## config.mk

```make
export PLATFORM = ihp-sg13g2
export DESIGN_NAME = bpsk_tx_scheduler
export DESIGN_NICKNAME = d
export VERILOG_FILES = /design/src/rtl/bpsk_tx_scheduler.sv
export SDC_FILE = /design/constraint.sdc
export NUM_CORES = 1
export LEC_CHECK = 0
export BUFFER_PORTS_ARGS = -buffer_cell sg13g2_buf_2
export CORE_ASPECT_RATIO = 2
export CORE_MARGIN = 25
export CORE_UTILIZATION = 40
export CTS_BUF_LIST = sg13g2_buf_16
export DETAILED_ROUTE_END_ITERATION = 6
export GPL_TIMING_DRIVEN = 0
export PLACE_DENSITY_LB_ADDON = 0.08
export SLEW_MARGIN = 40
export SYNTH_ARGS = -nofsm -noshare
export SYNTH_HDL_FRONTEND = slang
export SYNTH_SLANG_ARGS = --single-unit
```

## constraint.sdc

```tcl
create_clock -name clk -period 1.1 [get_ports clk]
set_input_delay 0.165 -clock clk [delete_from_list [all_inputs] [get_ports clk]]
set_output_delay 0.165 -clock clk [all_outputs]
set_load 0.02 [all_outputs]
```

## src/rtl/bpsk_tx_scheduler.sv

```systemverilog
// BPSK transmit scheduler: queues good receiver words in a small FIFO and
// replays them one at a time to the modulator, holding each word on mod_data
// while mod_en is high for a fixed symbol window followed by an idle gap.
// Parity-error words and words arriving on a full FIFO are dropped and counted.
module bpsk_tx_scheduler #(
  parameter int ADDR_WIDTH    = 8,
  parameter int FIFO_DEPTH    = 4,
  parameter int SYMBOL_CYCLES = 16,
  parameter int GAP_CYCLES    = 2
) (
  input  logic                          clk,
  input  logic                          arst,
  input  logic                          rx_done,
  input  logic [ADDR_WIDTH:0]           rx_data,
  input  logic                          rx_err,
  input  logic                          clr,
  output logic                          mod_en,
  output logic [ADDR_WIDTH:0]           mod_data,
  output logic                          busy,
  output logic [$clog2(FIFO_DEPTH):0]   fifo_level,
  output logic [7:0]                    err_cnt,
  output logic                          ovf
);

  localparam int PW = $clog2(FIFO_DEPTH);
  localparam int LW = PW + 1;
  // Wide enough for the longer of the symbol and gap windows.
  localparam int CW = $clog2(SYMBOL_CYCLES + GAP_CYCLES + 1);

  typedef enum logic [1:0] {IDLE, LOAD, SEND, GAP} state_t;

  state_t                state_reg, state_next;
  logic [CW-1:0]         cnt_reg, cnt_next;
  logic [ADDR_WIDTH:0]   mem [FIFO_DEPTH];
  logic [PW-1:0]         wr_ptr_reg, rd_ptr_reg;
  logic [LW-1:0]         count_reg;
  logic                  mod_en_reg;
  logic [ADDR_WIDTH:0]   mod_data_reg;
  logic [7:0]            err_cnt_reg;
  logic                  ovf_reg;
  logic                  pop, push, full;

  // The only pop happens in LOAD, which is entered only with a non-empty FIFO.
  assign pop  = (state_reg == LOAD);
  assign full = (count_reg == LW'(FIFO_DEPTH));
  // A full FIFO still accepts a word when the head leaves on the same edge.
  assign push = rx_done && !rx_err && (!full || pop);

  // State and window-counter register.
  always_ff @(posedge clk or posedge arst) begin
    if (arst) begin
      state_reg <= IDLE;
      cnt_reg   <= '0;
    end else begin
      state_reg <= state_next;
      cnt_reg   <= cnt_next;
    end
  end

  // Next-state logic: LOAD is a single cycle, SEND and GAP are counted windows.
  always_comb begin
    state_next = state_reg;
    cnt_next   = cnt_reg;
    case (state_reg)
      IDLE: begin
        if (count_reg != '0) state_next = LOAD;
      end
      LOAD: begin
        state_next = SEND;
        cnt_next   = '0;
      end
      SEND: begin
        if (int'(cnt_reg) == SYMBOL_CYCLES - 1) begin
          cnt_next = '0;
          if (GAP_CYCLES == 0) state_next = IDLE;
          else                 state_next = GAP;
        end else begin
          cnt_next = cnt_reg + CW'(1);
        end
      end
      GAP: begin
        if (int'(cnt_reg) == GAP_CYCLES - 1) begin
          cnt_next   = '0;
          state_next = IDLE;
        end else begin
          cnt_next = cnt_reg + CW'(1);
        end
      end
      default: begin
        state_next = IDLE;
        cnt_next   = '0;
      end
    endcase
  end

  // FIFO storage; a read on the same edge as a write to the same slot returns the old word.
  always_ff @(posedge clk) begin
    if (push) mem[wr_ptr_reg] <= rx_data;
  end

  // FIFO pointers/occupancy and the registered modulator outputs.
  always_ff @(posedge clk or posedge arst) begin
    if (arst) begin
      wr_ptr_reg   <= '0;
      rd_ptr_reg   <= '0;
      count_reg    <= '0;
      mod_en_reg   <= 1'b0;
      mod_data_reg <= '0;
    end else begin
      if (push) wr_ptr_reg <= wr_ptr_reg + PW'(1);
      if (pop) begin
        rd_ptr_reg   <= rd_ptr_reg + PW'(1);
        mod_data_reg <= mem[rd_ptr_reg];
      end
      count_reg  <= count_reg + LW'(push) - LW'(pop);
      mod_en_reg <= (state_next == SEND);
    end
  end

  // Drop statistics; clr wins over a same-cycle increment or set.
  always_ff @(posedge clk or posedge arst) begin
    if (arst) begin
      err_cnt_reg <= '0;
      ovf_reg     <= 1'b0;
    end else if (clr) begin
      err_cnt_reg <= '0;
      ovf_reg     <= 1'b0;
    end else begin
      if (rx_done && rx_err && (err_cnt_reg != 8'hFF)) err_cnt_reg <= err_cnt_reg + 8'd1;
      if (rx_done && !rx_err && full && !pop) ovf_reg <= 1'b1;
    end
  end

  assign mod_en     = mod_en_reg;
  assign mod_data   = mod_data_reg;
  assign busy       = (state_reg != IDLE) || (count_reg != '0);
  assign fifo_level = count_reg;
  assign err_cnt    = err_cnt_reg;
  assign ovf        = ovf_reg;

endmodule
```

==> key figures, run 1 <==
STA
  – Final worst-path setup slack: 4.47 ps
  – RSZ-0062 raised after global routing: yes
  – Final setup violation count: 0
  – Max Slew Vio Count: 0
  – Fmax: 0.913 GHz
  – Max-fanout violation count: 1
  – Setup Skew: a little under 8 ps
  – Worst rel slew slack: 0.887
  – Final Cycle Share: 0.996
  – Minimum clock period: 1100 ps
  – Slew at the pin closest to its max-slew limit: 284 ps
  – Hold Violations, Final: 0
  – Setup_tns: 0 ps

Outcome
  – Status: finished with violations
  – Failing checks: max-fanout violations

Layout
  – Layout Nets: around 360
  – Max reg flops: 36
  – Synth-to-layout area growth: 31.3%
  – Share of layout cells above drive strength 1: 0.210
  – Filler Cell Count: approximately 760
  – Area of the multi-input gates: approximately 2100 sq um
  – Register Area: about 3400 sq um
  – Diode count: 0

Placed design
  – Gpl congestion: 0.533
  – HPWL after DPL: 7.41 mm
  – Port-buffer cells: 36
  – Pre-CTS setup slack: -523 ps

Logic synthesis
  – Synth Instances: 235
  – Largest cells by area after synthesis: dfrbpq_1 60%, mux2_1 15%, mux4_1 6.1%, xnor2_1 2.0%, a21oi_1 1.8%
  – Cell with the most instances after synthesis: dfrbpq_1
  – Post-synth top flop: dfrbpq_1
  – Distinct cells, synth: 29
  – Post-synthesis sequential area ratio: 0.597
  – Most frequent cells after synthesis: 69 x dfrbpq_1, 46 x mux2_1, 11 x a21oi_1
  – Synth Cell Area: roughly 5700 sq um
  – FF+latch count, synth: 69
  – Warnings from Yosys: 1
  – Syn Area/Cell: between 20 and 25 sq um
  – Top cell type's share of synthesized area: 0.597
  – Area leader, netlist: dfrbpq_1

GRT
  – Total gr overflow: 0
  – Largest net degree at the start of global routing: 17
  – Initial antenna violation count: 0
  – Total track usage: 0.0503
  – First-pass GRT wire length: 15.6 mm
  – Vias in the first global route: roughly 2.3k

Floorplanning
  – Core area: around 14,000 sq um
  – # IOs: 37
  – Initial Utilization: 0.408
  – Die Span Y: roughly 220 microns
  – # rows: 44
  – TAP cells: 0
  – Die area: 29,300 sq um
  – Die width: around 130 microns

Power
  – Logic pwr share: 0.216
  – Cell Pwr Density: around 1400 nW/um^2
  – Switching portion of total power: 0.206
  – Seq pwr share: 0.494
  – VDD IR-drop max: between 10 and 15 mV
  – Clock power frac: 0.290
  – Pleak: 459 nW
  – Cell-internal power: 0.00857 W
  – Switch Pwr: between 0.002 and 0.0025 W

Setup path
  – Crit Path Class: flip-flop to flip-flop
  – Worst Path Arrival: 1180 ps
  – Worst-path maximum fanout: 8
  – Startpoint Class: flip-flop
  – CP required: 1190 ps
  – CP endpoint kind: flip-flop

Drt
  – DR vias/cell: just under 6
  – Initial DRC count: 90
  – WL final: 9.89 mm
  – First-pass DRT Iterations: 4
  – Per-cell routed wire length: approximately 28 microns
  – DRC: 0
  – Antenna-violating nets left: 0
  – Vias post-DR: between 2k and 2.5k

Clock tree
  – Clock Sink Count: 69
  – CTS clk-pin slew, worst paths: around 20 ps
  – CTS buffer count: 17
  – CTS max path bufs: 2
  – H-tree level count: 4
  – CTS tree: built
  – Skew-Pair Late Insertion Delay: 210 ps
  – Root buf cell: buf_16

Run
  – Number of max-cap violations: 0

Hold path
  – Hold Path Class: input pin to flip-flop
[layer usage]
metal	routed length (microns)	part of all wire	global-route usage
Metal4	11	0.0011	0
Metal5	0	0	0
Metal3	3960	0.40	0.0717
Metal2	5910	0.60	0.136
[logic make-up after synthesis]
group	Yosys count	synth area share
flip-flops	69	0.597
other	1	0.00128
XOR/XNOR	9	0.0231
AND/OR/NAND/NOR	64	0.106
AO/OA/AOI/OAI	19	0.0317
buffers and inverters	18	0.0333
multiplexers	55	0.208
[critical path: stages (launching register included)]
cell and delay [ps]:
dfrbpq_2 200, buf_16 80, nand2b_2 50, nand3_1 50, buf_4 100, and4_1 160, buf_8 90, buf_16 70
mux2_1 160
[cell usage in the layout, fill, tap and decap left out, types with 2 or more instances in the layout]
cell type,count
nand3_1,10
o21ai_1,4
nor2_2,2
or2_1,2
nor2_1,7
mux2_1,46
buf_1,17
buf_16,22
a21oi_1,11
xnor2_1,8
a22oi_1,4
buf_2,41
nand2b_1,3
mux4_1,9
inv_1,18
and4_1,4
nand2_1,9
tiehi,36
buf_4,6
dfrbpq_1,67
nor2b_1,4
and2_1,5
dfrbpq_2,2
nand4_1,8
nor3_1,6
[power groups by stage]
stage / clock network (W) / logic, W / registers [W]
after detailed placement: 0 / 0.00220 / 0.00534
after global placement: 0 / 0.00211 / 0.00533
final: 0.00313 / 0.00233 / 0.00533
after floorplan: 0 / 0.00156 / 0.00532
after CTS: 0.00318 / 0.00234 / 0.00534
after global routing: 0.00329 / 0.00254 / 0.00543
[path summary, 6_finish.rpt]
path / start / end / slack (ps) / cells past startpoint
min in group asynchronous: arst / mod_data[7] / 330 / 3
min: clr / err_cnt[7] / 140 / 2
max reg2reg: state_reg[0] / mem[0][5] / 4 / 8
max: state_reg[0] / mem[0][5] / 4 / 8
min reg2reg: ovf / ovf / 280 / 2
max in group asynchronous: arst / mod_data[1] / 190 / 5
[timing repair]
item | CTS | global route
gates cloned | 0 | 0
gates resized for setup | 25 | 4
setup endpoints to repair | 46 | 35
setup buffers | 6 | 4
hold buffers | 0 | 0
endpoints found under the hold margin | 0 | 0
pin swaps | 3 | 1
[through the flow]
stage / power, W / util / area (sq um) / cells / hold WS (ps)
finish: 0.0108 / 0.536 / 7440 / 357 / 139
detailed placement: 0.00754 / 0.458 / 6360 / 321 / 284
CTS: 0.0109 / 0.531 / 7370 / 354 / 132
global route: 0.0113 / 0.536 / 7440 / 357 / 129
floorplan: 0.00689 / - / 5920 / 270 / 218
global placement: 0.00744 / 0.450 / 6250 / 306 / 281
[cell type report]
| class | count | share of cell area |
|---|---|---|
| tie cells | 36 | 0.0351 |
| plain buffers | 9 | 0.0151 |
| inverters | 7 | 0.00512 |
| repair buffers | 61 | 0.0968 |
| multi-input cells | 147 | 0.281 |
| clock buffers | 17 | 0.104 |
| clock inverters | 11 | 0.00805 |
| flip-flops and latches | 69 | 0.455 |
Note: power is estimated with default switching activity, not from simulation.
==> run 2: changes to the inputs <==
- BUFFER_PORTS_ARGS: -buffer_cell sg13g2_buf_2 -> unset
- DONT_BUFFER_PORTS: unset -> 1
==> run 2 against run 1 <==
  * The run still ends with max-fanout violations unresolved
  * Final area fell by 4.5%
  * Power fell by 1.9%
  * Via count fell by 5.0%
  * Clock-buffer cell count did not move
  * Die area did not move
  * Sequential power rose by 3%
  * Clock power barely moved
  * Maximum frequency rose by 2.3%
  * Combinational power fell by 16%
  * Critical endpoint is now mem[0][0]
==> key figures, run 2 (synthesis gave the netlist of run 1 again) <==
STA
  – Hold Violations, Final: 0
  – Final worst-path setup slack: between 20 and 30 ps
  – Minimum clock period: roughly 1100 ps
  – Worst rel slew slack: 0.894
  – Setup Skew: ~7.8 ps
  – Max-fanout violation count: 1
  – Final setup violation count: 0
  – Final Cycle Share: 0.974
  – Fmax: 0.934 GHz
  – Max Slew Vio Count: 0
  – RSZ-0062 raised after global routing: yes
  – Slew at the pin closest to its max-slew limit: 267 ps

GRT
  – First-pass GRT wire length: 14.8 mm
  – Total track usage: 0.0494
  – Largest net degree at the start of global routing: 17
  – Total gr overflow: 0
  – Initial antenna violation count: 0
  – Vias in the first global route: 1,999

Power
  – VDD IR-drop max: 13.5 mV
  – Cell Pwr Density: roughly 1500 nW/um^2
  – Pleak: 474 nW

Layout
  – Max reg flops: 36
  – Diode count: 0
  – Most frequent cells in the layout: 64 x dfrbpq_1, 46 x mux2_1, 36 x tiehi
  – Share of layout cells above drive strength 1: 0.127
  – Synth-to-layout area growth: 25.4%
  – Layout Nets: 328
  – Most common cell after layout, fill and taps aside: dfrbpq_1
  – Fin cells: between 300 and 400

Setup path
  – Crit path to: mem[0][0]
  – Worst Path Arrival: 1170 ps
  – CP required: between 1000 and 1500 ps
  – Critical-path cell list: nor2_2, nand3_1, buf_4, and4_1, buf_8, buf_2, mux2_1
  – Worst flop-to-flop path endpoint: mem[0][0]
  – Max incr delay on CP: 250 ps
  – Reg2Reg Launch Point: fifo_level[0]
  – CP endpoint kind: flip-flop
  – Worst-path maximum fanout: 7
  – CP Launch Point: fifo_level[0]
  – Slowest stage cell, crit path: dfrbpq_2
  – Flop-to-flop setup slack: slightly below 30 ps
  – Startpoint Class: flip-flop
  – R2r worst-path depth: 7
  – Crit Path Class: flip-flop to flip-flop

Drt
  – First-pass DRT Iterations: 5
  – Highest routed layer: Metal4
  – Metal4 wire length: roughly 70 microns
  – DR vias/cell: roughly 6.1
  – Metal3 WL: roughly 4.0 mm
  – Initial DRC count: 76
  – Wl on Metal2: between 5 and 6 mm
  – Vias post-DR: between 1.5k and 2k
  – Per-cell routed wire length: a little over 30 microns
  – WL final: 9.89 mm
  – DRC: 0
  – Antenna-violating nets left: 0

Hold path
  – Hold Path Class: input pin to flip-flop
  – Worst Hold Launch: clr

Clock tree
  – CTS max path bufs: 2
  – CTS clk-pin slew, worst paths: 20 ps
  – CTS buffer count: 17
  – H-tree level count: 4
  – CTS tree: built
  – Skew-Pair Late Insertion Delay: 220 ps
  – Clock Sink Count: 69
  – Root buf cell: buf_16

Floorplanning
  – Die area: 29,300 sq um
  – Die Span Y: 218 microns
  – # IOs: 37
  – Die width: approximately 130 microns
  – Initial Utilization: 0.408
  – TAP cells: 0
  – # rows: 44
  – Core area: 13,900 sq um

Placed design
  – HPWL after DPL: 7.12 mm
  – Pre-CTS setup slack: -544 ps
  – Gpl congestion: 0.518
  – Placed cells: between 200 and 300
  – Port-buffer cells: 0

Outcome
  – Failing checks: max-fanout violations
  – Status: finished with violations

Run
  – Number of max-cap violations: 0
[run 2: changes by cell type in the layout (fill, tap and decap cells not counted), sizes merged]
| cell | change |
|---|---|
| dlygate4sd3 | +2 |
| buf | -36 |
[run 2: worst min path at each step]
stage,end,slack (ps),cells after the start
2_1_floorplan,err_cnt[7],220,1
3_3_place_gp,err_cnt[7],230,1
3_5_place_dp,ovf,230,1
4_1_cts,err_cnt[6],1,1
5_1_grt,err_cnt[3],1,1
6_report,err_cnt[5],10,1
[run 2: worst max-delay path: cells and delay by family (launching register included)]
family	cells	cell delay, ps
and+or+nand+nor	3	270
buffers and inverters	3	270
DFF	1	250
muxes	1	160
[run 2: per-stage QoR]
step	setup TNS, ps	instance area [sq um]	utilization	hold slack (ps)	power, W
6_report	0	7100	0.511	13.7	0.0106
5_1_grt	-197	7100	0.511	1.07	0.0111
4_1_cts	-2.57	7010	0.505	1.29	0.0107
3_3_place_gp	-6960	5920	0.426	226	0.00729
2_1_floorplan	0	5920	-	218	0.00689
3_5_place_dp	-16990	6030	0.434	228	0.00738
[run 2: timing repair]
item | in CTS | in global routing
hold buffers | 1 | 1
pin swaps | 4 | 0
resized for setup | 25 | 6
setup buffers | 5 | 6
hold endpoints to repair | 4 | 1
endpoints found under the setup margin | 48 | 38
[run 2: report_power, final]
group          total (W)  internal, W  switching, W
clock network    0.00314      0.00225      0.000888
logic            0.00196      0.00127      0.000690
registers        0.00548      0.00489      0.000593
[run 2: cell type report]
class,instances,area [sq um]
Fill cell,766,6790
Sequential cell,69,3390
Multi-Input combinational cell,147,2100
Clock buffer,17,771
Timing Repair Buffer,27,374
Tie cell,36,261
Buffer,9,112
Clock inverter,11,59.9
Inverter,7,38.1
[run 2: metal layers]
metal / up-vias / GRT usage
Metal4: 0 / 0
Metal5: - / 0
Metal1: 1059 / -
Metal3: 21 / 0.0701
Metal2: 878 / 0.134
